==> config.mk <==
export PLATFORM = asap7
export DESIGN_NAME = paper_sequencer_param
export DESIGN_NICKNAME = d
export VERILOG_FILES = /design/src/rtl/paper_pkg.sv /design/src/rtl/paper_mod_counter.sv /design/src/rtl/paper_sequencer_param.sv
export SDC_FILE = /design/constraint.sdc
export NUM_CORES = 1
export LEC_CHECK = 0
export BUFFER_PORTS_ARGS = -buffer_cell BUFx2_ASAP7_75t_R
export CORE_ASPECT_RATIO = 1.25
export CORE_MARGIN = 3
export CORE_UTILIZATION = 35
export CORNER = WC
export DETAILED_ROUTE_END_ITERATION = 10
export GPL_TIMING_DRIVEN = 0
export MAX_ROUTING_LAYER = M5
export PLACE_DENSITY = 0.65
export SYNTH_ARGS = -nofsm -noshare
export SYNTH_HDL_FRONTEND = slang
export SYNTH_HIERARCHICAL = 1
export SYNTH_MINIMUM_KEEP_SIZE = 0
export SYNTH_SLANG_ARGS = --single-unit
==> constraint.sdc <==
# times in ps, capacitances in fF
create_clock -name clk -period 680 [get_ports clk]
set_clock_uncertainty 15 [all_clocks]
set_input_delay 68 -clock clk [delete_from_list [all_inputs] [get_ports clk]]
set_output_delay 68 -clock clk [all_outputs]
set_load 2 [all_outputs]
==> src/rtl/paper_pkg.sv <==
// Shared types and default sizes for the paper CPU sequencer.
package paper_pkg;

  // Instruction phases for the default four-phase decode.
  typedef enum logic [1:0] {
    FETCH     = 2'd0,
    DECODE    = 2'd1,
    EXECUTE   = 2'd2,
    WRITEBACK = 2'd3
  } phase_e;

  // Control FSM: RUN advances counters, HALT freezes them until resume.
  typedef enum logic {
    RUN  = 1'b0,
    HALT = 1'b1
  } ctrl_e;

  localparam int DEF_REG_W      = 3;
  localparam int DEF_REG_COUNT  = 8;
  localparam int DEF_PC_W       = 2;
  localparam int DEF_PROG_DEPTH = 4;
  localparam int DEF_ST_W       = 2;
  localparam int DEF_NUM_STATES = 4;

  // True when a modulus is non-zero and representable in the given width.
  function automatic bit fits(input int modulus, input int width);
    return (modulus >= 1) && (modulus <= (1 << width));
  endfunction

endpackage

==> src/rtl/paper_mod_counter.sv <==
// Modulo-MOD up counter with an optional load. wrap is combinational and
// flags that the current enabled increment rolls MOD-1 back to 0.
module paper_mod_counter
  import paper_pkg::*;
#(
  parameter int W   = 2,
  parameter int MOD = 4
) (
  input  logic         clk,
  input  logic         reset,
  input  logic         en,
  input  logic         load,
  input  logic [W-1:0] d,
  output logic [W-1:0] q,
  output logic         wrap
);

  localparam logic [W-1:0] LAST = W'(MOD - 1);

  if (!fits(MOD, W)) begin : g_bad_mod
    $error("paper_mod_counter: MOD %0d does not fit in %0d bits", MOD, W);
  end

  // A load takes the place of the increment, so it never reports a wrap.
  assign wrap = en & ~load & (q == LAST);

  // Count state: load has priority over the modulo increment.
  always_ff @(posedge clk) begin
    if (reset) begin
      q <= '0;
    end else if (load) begin
      q <= d;
    end else if (en) begin
      q <= (q == LAST) ? '0 : q + W'(1);
    end
  end

endmodule

==> src/rtl/paper_sequencer_param.sv <==
// Phase / PC / register-index sequencer for the multicycle paper CPU.
// Handshake note: jump_valid/jump_addr is a fire-and-forget request with no
// ready; an in-range request is captured the cycle it is high (latest wins)
// and applied at the next instruction boundary, out-of-range ones are dropped.
module paper_sequencer_param
  import paper_pkg::*;
#(
  parameter int REG_W        = DEF_REG_W,
  parameter int REG_COUNT    = DEF_REG_COUNT,
  parameter int PC_W         = DEF_PC_W,
  parameter int PROG_DEPTH   = DEF_PROG_DEPTH,
  parameter int ST_W         = DEF_ST_W,
  parameter int NUM_STATES   = DEF_NUM_STATES,
  parameter int HALT_ON_WRAP = 0
) (
  input  logic             clk,
  input  logic             reset,
  input  logic             clk_en,
  input  logic             step_mode,
  input  logic             step,
  input  logic             jump_valid,
  input  logic [PC_W-1:0]  jump_addr,
  input  logic             resume,
  output logic [REG_W-1:0] registerCount,
  output logic [PC_W-1:0]  programCount,
  output logic [ST_W-1:0]  stateCount,
  output logic             instr_done,
  output logic             pc_wrap,
  output logic             halted
);

  if (NUM_STATES < 2) begin : g_bad_states
    $error("paper_sequencer_param: NUM_STATES must be at least 2");
  end

  localparam logic [PC_W:0] DEPTH = (PC_W + 1)'(PROG_DEPTH);

  ctrl_e           ctrl;
  logic            pend_v;
  logic [PC_W-1:0] pend_a;
  logic            adv;
  logic            boundary;
  logic            pc_wrap_now;
  logic            reg_wrap_unused;
  logic            jump_ok;
  logic            take_jump;
  logic [PC_W-1:0] jump_tgt;

  assign jump_ok   = jump_valid & ({1'b0, jump_addr} < DEPTH);
  assign adv       = clk_en & (ctrl == RUN) & (step_mode ? step : 1'b1);
  // A same-cycle request bypasses whatever is pending.
  assign take_jump = boundary & (jump_ok | pend_v);
  assign jump_tgt  = jump_ok ? jump_addr : pend_a;

  // Phase counter; its wrap marks the instruction boundary.
  paper_mod_counter #(.W(ST_W), .MOD(NUM_STATES)) u_state (
    .clk(clk), .reset(reset), .en(adv), .load(1'b0), .d('0),
    .q(stateCount), .wrap(boundary)
  );

  // Program counter: increments at the boundary unless a jump is taken.
  paper_mod_counter #(.W(PC_W), .MOD(PROG_DEPTH)) u_pc (
    .clk(clk), .reset(reset), .en(boundary), .load(take_jump), .d(jump_tgt),
    .q(programCount), .wrap(pc_wrap_now)
  );

  // Destination register index, one step per retired instruction.
  paper_mod_counter #(.W(REG_W), .MOD(REG_COUNT)) u_reg (
    .clk(clk), .reset(reset), .en(boundary), .load(1'b0), .d('0),
    .q(registerCount), .wrap(reg_wrap_unused)
  );

  // Pending jump latch: live regardless of clk_en or HALT, cleared on use.
  always_ff @(posedge clk) begin
    if (reset) begin
      pend_v <= 1'b0;
      pend_a <= '0;
    end else if (take_jump) begin
      pend_v <= 1'b0;
    end else if (jump_ok) begin
      pend_v <= 1'b1;
      pend_a <= jump_addr;
    end
  end

  // Control FSM with registered retire/wrap pulses and halt flag.
  always_ff @(posedge clk) begin
    if (reset) begin
      ctrl       <= RUN;
      halted     <= 1'b0;
      instr_done <= 1'b0;
      pc_wrap    <= 1'b0;
    end else begin
      instr_done <= boundary;
      pc_wrap    <= pc_wrap_now;
      case (ctrl)
        RUN: begin
          if ((HALT_ON_WRAP != 0) && pc_wrap_now) begin
            ctrl   <= HALT;
            halted <= 1'b1;
          end
        end
        HALT: begin
          if (resume) begin
            ctrl   <= RUN;
            halted <= 1'b0;
          end
        end
        default: begin
          ctrl   <= RUN;
          halted <= 1'b0;
        end
      endcase
    end
  end

endmodule
# Word-level counts from Yosys, hierarchy flattened
# Cells that the tools add are included.
totals:
  reg_bits: 13
  latchBits: 0
  ram_bits: 0
  mem_bits_ro: 0
  output_inout_bits: 10
  wordCells: 34
  n_memories: 0
classes:
  n_addsub: 3
  mul: 0
  div: 0
  n_lt_le_gt_ge: 0
  eq_ne: 3
  shift: 0
  n_mux: 8
  bitwise_logic: 9
  reduce_logical: 3
op_table:
  columns: ["cell", "count"]
  rows:
  - ["$mux 2", 5]
  - ["$and 1x1->1", 6]
  - ["$add 2x1->2 const B", 2]
  - ["$eq 2x2->1 const B", 2]
  - ["$reduce_or 2->1", 2]
  - ["$add 3x1->3 const B", 1]
  - ["$eq 3x3->1 const B", 1]
  - ["$mux 3", 1]
  - ["$mux 1", 2]
  - ["$not 1->1", 2]
  - ["$reduce_bool 2->1", 1]
  - ["$or 1x1->1", 1]

# Logic depth before layout (Yosys ltp)
# Gate-level depths: netlist of run 1.
logic_depth:
  ltp_word: 8
  ltp_mapped: 10
  mapped_depth_nobuf: 9

# Modules after synthesis
# Netlist of run 1, hierarchy kept.
by_module_without_submodules:
  columns: ["module", "n_inst", "cells_per_inst", "area_each_um2"]
  rows:
  - ["paper_sequencer_param", 1, 34, 4.112]
  - ["paper_mod_counter (u_pc ...)", 2, 16, 1.895]
  - ["paper_mod_counter (u_reg)", 1, 25, 2.916]

# Worst setup path after synthesis of run 1
# OpenSTA, ideal clock, no wires.
synth_timing:
  path_type: "flip-flop to flip-flop"
  start: "reg ctrl"
  end: "reg u_pc.q[1]"
  arrival_time_ps: 430.0
  setup_slack_ps: 205.0
  path_stages_with_launch: 9
  path_buffers: 1
  path_cell_list: "DFFHQNx1 OA211x2 BUFx2 INVx1 OR4x1 INVx1 OA21x2 AO211x2 AND4x2"
synth_between:
  elab_chain_cells: 6
synth_lines:
  columns: ["item", "line", "text"]
  rows:
  - ["from (decl)", "paper_sequencer_param.sv:38", "ctrl_e ctrl;"]
  - ["from (signal assigned)", "paper_sequencer_param.sv:89", "ctrl <= RUN;"]
  - ["from (signal assigned)", "paper_sequencer_param.sv:99", "ctrl <= HALT;"]
  - ["from (signal assigned)", "paper_sequencer_param.sv:105", "ctrl <= RUN;"]
  - ["$not 1->1 *", "paper_sequencer_param.sv:50", "assign adv = clk_en & (ctrl == RUN) & (step_mode ? step : 1'b1);"]
  - ["$and 1x1->1 * (2 in series)", "paper_sequencer_param.sv:50", null]
  - ["via adv", "paper_sequencer_param.sv:41", "logic adv;"]
  - ["$and 1x1->1 *", "paper_mod_counter.sv:25", "assign wrap = en & ~load & (q == LAST);"]
  - ["via boundary", "paper_sequencer_param.sv:42", "logic boundary;"]
  - ["$and 1x1->1 *", "paper_sequencer_param.sv:52", "assign take_jump = boundary & (jump_ok | pend_v);"]
  - ["via take_jump", "paper_sequencer_param.sv:46", "logic take_jump;"]
  - ["$mux 2 or $reduce_bool 2->1 (tied branches)", null, null]
  - ["to (signal assigned)", "paper_mod_counter.sv:34", "q <= (q == LAST) ? '0 : q + W'(1);"]
  - ["to (decl)", "paper_mod_counter.sv:14", "output logic [W-1:0] q,"]
# Mark *: on every way through the listed nets, which the timed path passes. The rest lies on a longest branch.
# A chain may end at the register's enable or synchronous reset.

# Worst setup path after layout of run 1
# Ends and elaborated chain as after synthesis.

==> results of run 1 <==
-- final timing paths --
| check | start | to | depth (start not counted) |
|---|---|---|---|
| setup / recovery | ctrl | u_pc/q[1] | 8 |
| hold / removal | resume | ctrl | 3 |
| setup reg to reg | ctrl | u_pc/q[1] | 8 |
| hold reg to reg | ctrl | ctrl | 2 |
-- metal layers --
metal  GRT usage (%)  wire length [µm]  vias up
M4              1.33                17       14
M3              3.80                88       23
M1                 -                 -      330
M2              2.73                61      331
M6                 -                 0        0
M7                 -                 0        -
M5              1.14                20        0
-- final cells by class --
cell class	instances	area [µm²]	share of cell area (%)
multi-input combinational	45	4.96	35.1
sequential	13	3.79	26.9
inverter	24	1.25	8.88
tap	42	1.22	8.68
timing repair buffer	16	1.17	8.26
tie	16	0.700	4.96
buffer	6	0.598	4.24
clock buffer	4	0.423	3.00
-- power by group --
group          internal [W]  switching (W)   total (W)
Clock            0.00000833     0.00000593   0.0000143
Combinational    0.00000381     0.00000311  0.00000704
Sequential        0.0000185    0.000000692   0.0000193
-- state kept, by name, summed over array words and instances, names as in the netlist --
signal and cells:
ctrl 1, instr_done 1, pc_wrap 1, pend_a 2, pend_v 1, u_pc/q 2
u_reg/q 3, u_state/q 2
-- per-stage QoR --
| step | instances | area (µm²) |
|---|---|---|
| 2_1_floorplan | 104 | 11.3 |
| 3_3_place_gp | 162 | 13.7 |
| 3_5_place_dp | 162 | 13.7 |
| 4_1_cts | 166 | 14.1 |
| 5_1_grt | 166 | 14.1 |
| 6_report | 166 | 14.1 |
-- critical path, cell delays in order (launching register included) --
cell	delay, ps
DFFHQNx1	86
OA211x2	42
BUFx2	32
INVx1	13
OR4x1	61
INVx1	72
OA21x2	68
AO211x2	42
AND4x2	50
==> flow_summary.yaml, run 1 <==
status:
  status: "completed"
sta:
  setup_viol: 0
  slew_viol_final: 0
  finalCriticalPeriod_ps: 499
  rsz0062_at_grt: "no"
  fin_crit_sh_pct: 73.4
  timing.fmax_mhz: 2000
  tns_ps: 0
  hold-worst-slack_ps: 13.0
  setup_slack_ps: 181
  hold_viol: 0
  worst_slew_pin_slew_ps: 141
  slew_headroom_pct: 55.9
cts:
  clk_pin_slew_worst_paths_ps: 41
  cts_root_buf: "BUFx2"
  postCtsSetupBuffers: 0
  clockBufferDepth: 2
  tritoncts: "built"
  cts_buffers: 3
  ctsHoldBuffers: 0
  clkLatencyLatePin_ps: 62
  htree_levels: 1
  clock_sinks: 13
  post_cts_resized: 0
global_route:
  grt_pass1_wl_um: 310
  first_global_vias: 710
  grt.total_usage_pct: 2.38
  grt_max_degree: 11
  globalRouteOverflowTotal: 0
routing:
  finalWirelength_um: 189
  wl_per_cell_um: 1.14
  dr.pass1.iters: 2
  vias_per_cell: 4.20
  route.detailed.drc: 0
  vias: 698
  postRouteAntennaNets: 0
  drt_iter0_drc: 4
placement:
  portBuffers: 16
  dp_hpwl_um: 169
  pre_cts_ws_ps: 151
  gp_congestion: 0.512
logic_synthesis:
  avgSynthCellArea_um2: 0.120
  ys_warn_count: 35
  synthesis.area_um2: 10.6
  synth_cells: 89
final_layout:
  nets: 134
  diodes: 0
  layout-drive-gt1-share_pct: 43.5
  final_common_cell: "BUFx2"
  fillCellCount: 187
  area_growth_pct: 32.6
  final_cell_mix: "BUFx2 (22), INVx1 (16), TIELOx1 (16), DFFHQNx1 (13)"
  fin_util_pct: 51.2
floorplanning:
  ios: 19
  initial_core_util_pct: 38.6
  row_count: 21
  die_h_um: 12.2
  die_area_um2: 133
  core_area_um2: 27.6
  die_x_um: 10.9
worst_setup_path:
  end_kind: "flip-flop"
  critPathKind: "flip-flop to flip-flop"
  cp_max_fo: 10
  cp.required_ps: 712
  rrSetupSlack_ps: 181
  worst_ep_arrival_time_ps: 531
  critPathLaunchType: "flip-flop"
power:
  power_density_nw_per_um2: 2880
  vdd_ir_drop_max_v: 0.00121
  p_leak_nw: 166
  p_total_w: 0.0000406
hold_path:
  hp-class: "input pin to flip-flop"
run:
  maxCapViolCount: 0
No activity file was read; power rests on OpenSTA's default activity.
==> run 2: changes to the inputs <==
--- a/config.mk
+++ b/config.mk
@@ -5,6 +5,7 @@
 export SDC_FILE = /design/constraint.sdc
 export NUM_CORES = 1
 export LEC_CHECK = 0
+export ABC_AREA = 1
 export BUFFER_PORTS_ARGS = -buffer_cell BUFx2_ASAP7_75t_R
 export CORE_ASPECT_RATIO = 1.25
 export CORE_MARGIN = 3
==> constraint.sdc (replaced) <==
# times in ps, capacitances in fF
create_clock -name clk -period 500 [get_ports clk]
set_clock_uncertainty 15 [all_clocks]
set_input_delay 50 -clock clk [delete_from_list [all_inputs] [get_ports clk]]
set_output_delay 50 -clock clk [all_outputs]
set_load 2 [all_outputs]
==> run 2 against run 1 <==
Against the previous run: sequential share of layout area down 2.1 points; die area up 5.1%; global-route usage up 0.087 points; critical path type unchanged; largest cell class unchanged.
==> flow_summary.yaml, run 2 <==
sta:
  slew_headroom_pct: 70.9
  finalCriticalPeriod_ps: 479
  slew_viol_final: 0
  hold_viol: 0
  fin_crit_sh_pct: 95.8
  worst_slew_pin_slew_ps: 93.2
  setup_viol: 0
  tns_ps: 0
  timing.fmax_mhz: 2090
  rsz0062_at_grt: "no"
cts:
  cts_buffers: 3
  clk_pin_slew_worst_paths_ps: 37
  tritoncts: "built"
  clock_sinks: 13
  cts_root_buf: "BUFx2"
  clkLatencyLatePin_ps: 60
  htree_levels: 1
  post_cts_resized: 0
  clockBufferDepth: 2
worst_setup_path:
  cp_cell_sequence: "OA211x2 > BUFx2 > INVx1 > NOR2x2 > AND3x2 > OAI21x1 > INVx4 > NOR2x2 > AND3x2 > AND2x2"
  critPathLaunchType: "flip-flop"
  cp_slowest_cell: "DFFHQNx1"
  worst_ep_arrival_time_ps: 510
  slowest_delay_ps: 91
  cp_max_fo: 7
  timing.critical_path.buf_inv: 3
  cp.required_ps: 531
  critPathTopFamily: "simple AND/OR/NAND/NOR gates"
  critPathKind: "flip-flop to flip-flop"
  end_kind: "flip-flop"
final_layout:
  fillCellCount: 185
  largest_reg_flops: 3
  fin_util_pct: 48.0
  diodes: 0
  regArea_um2: 3.79
  final_common_cell: "BUFx2"
  area_growth_pct: 29.5
  nets: 140
  top_register: "u_reg/q"
  final_cell_mix: "BUFx2 (24), TIELOx1 (15), DFFHQNx1 (13), INVx1 (11), AOI21x1 (11)"
  layout-drive-gt1-share_pct: 40.8
  multi_input_area_um2: 6.43
  design_area_um2: 15.3
global_route:
  first_global_vias: 776
  grt.total_usage_pct: 2.47
  globalRouteOverflowTotal: 0
  grt_max_degree: 11
  grt_pass1_wl_um: 340
power:
  vdd_ir_drop_max_v: 0.00167
  p_leak_nw: 177
  power_density_nw_per_um2: 3300
hold_path:
  hp-class: "input pin to flip-flop"
floorplanning:
  die_h_um: 12.5
  core_area_um2: 31.9
  die_area_um2: 140
  initial_core_util_pct: 37.0
  die_x_um: 11.2
  ios: 19
  row_count: 23
placement:
  dp_hpwl_um: 179
  post_dp_cell_area_um2: 14.9
  portBuffers: 16
  gp_congestion: 0.451
routing:
  dr.pass1.iters: 2
  vias: 731
  route.detailed.drc: 0
  drt_iter0_drc: 11
  wl_m2_um: 80
  postRouteAntennaNets: 0
  vias_per_cell: 4.15
  route.m3.wl_um: 85
  wl_m4_um: 18
  finalWirelength_um: 195
  wl_per_cell_um: 1.11
logic_synthesis:
  synthesis.area_um2: 11.8
  avgSynthCellArea_um2: 0.124
  ys_warn_count: 35
  synth_cells: 95
run:
  maxCapViolCount: 0
status:
  status: "completed"
-- run 2: area by class of cell --
cell class,instances,area share (%)
Timing Repair Buffer,17,8.11
Sequential cell,13,24.8
Buffer,4,2.39
Tap cell,46,8.78
Clock buffer,4,1.91
Inverter,21,7.63
Tie cell,15,4.29
Multi-Input combinational cell,56,42.1
-- run 2: timing repair --
action | in CTS | in global routing
setup buffers | 0 | 0
hold buffers | 1 | 0
endpoints found under the hold margin | 1 | 0
-- run 2: path summary, 6_finish.rpt --
path                                 to    from  depth (start not counted)  slack [ps]
worst min register to register     ctrl    ctrl                          1          63
worst min-delay path               ctrl  resume                          3          11
worst max register to register  pc_wrap    ctrl                         10          21
worst max-delay path            pc_wrap    ctrl                         10          21
-- run 2: where the power goes --
part / switching, W / leakage [nW] / internal, W
combinational: 0.00000569 / 138 / 0.00000434
clock: 0.00000769 / 3.77 / 0.00000631
sequential: 0.00000105 / 34.9 / 0.0000252
-- run 2: stage by stage --
stage	power [W]	std cells	hold WS, ps	setup WS, ps
floorplan	0.0000349	109	26.3	38.3
global placement	0.0000373	171	59.0	19.6
detailed placement	0.0000374	171	59.2	15.2
CTS	0.0000508	176	10.0	16.8
global route	0.0000523	176	10.1	1.67
finish	0.0000504	176	10.6	21.0
-- run 2: layer usage --
layer / vias to the layer above / global-route usage, % / share of wire, %
M1: 337 / - / -
M2: 361 / 3.72 / 41
M3: 23 / 3.50 / 44
M4: 10 / 1.24 / 9.2
M5: 0 / 0.847 / 5.6
M6: 0 / - / 0
M7: - / - / 0
-- run 2: worst min-delay path: cells and delay by family --
kind	cells	cell delay, ps
buffers and inverters	2	43
AND/OR/NAND/NOR	1	16
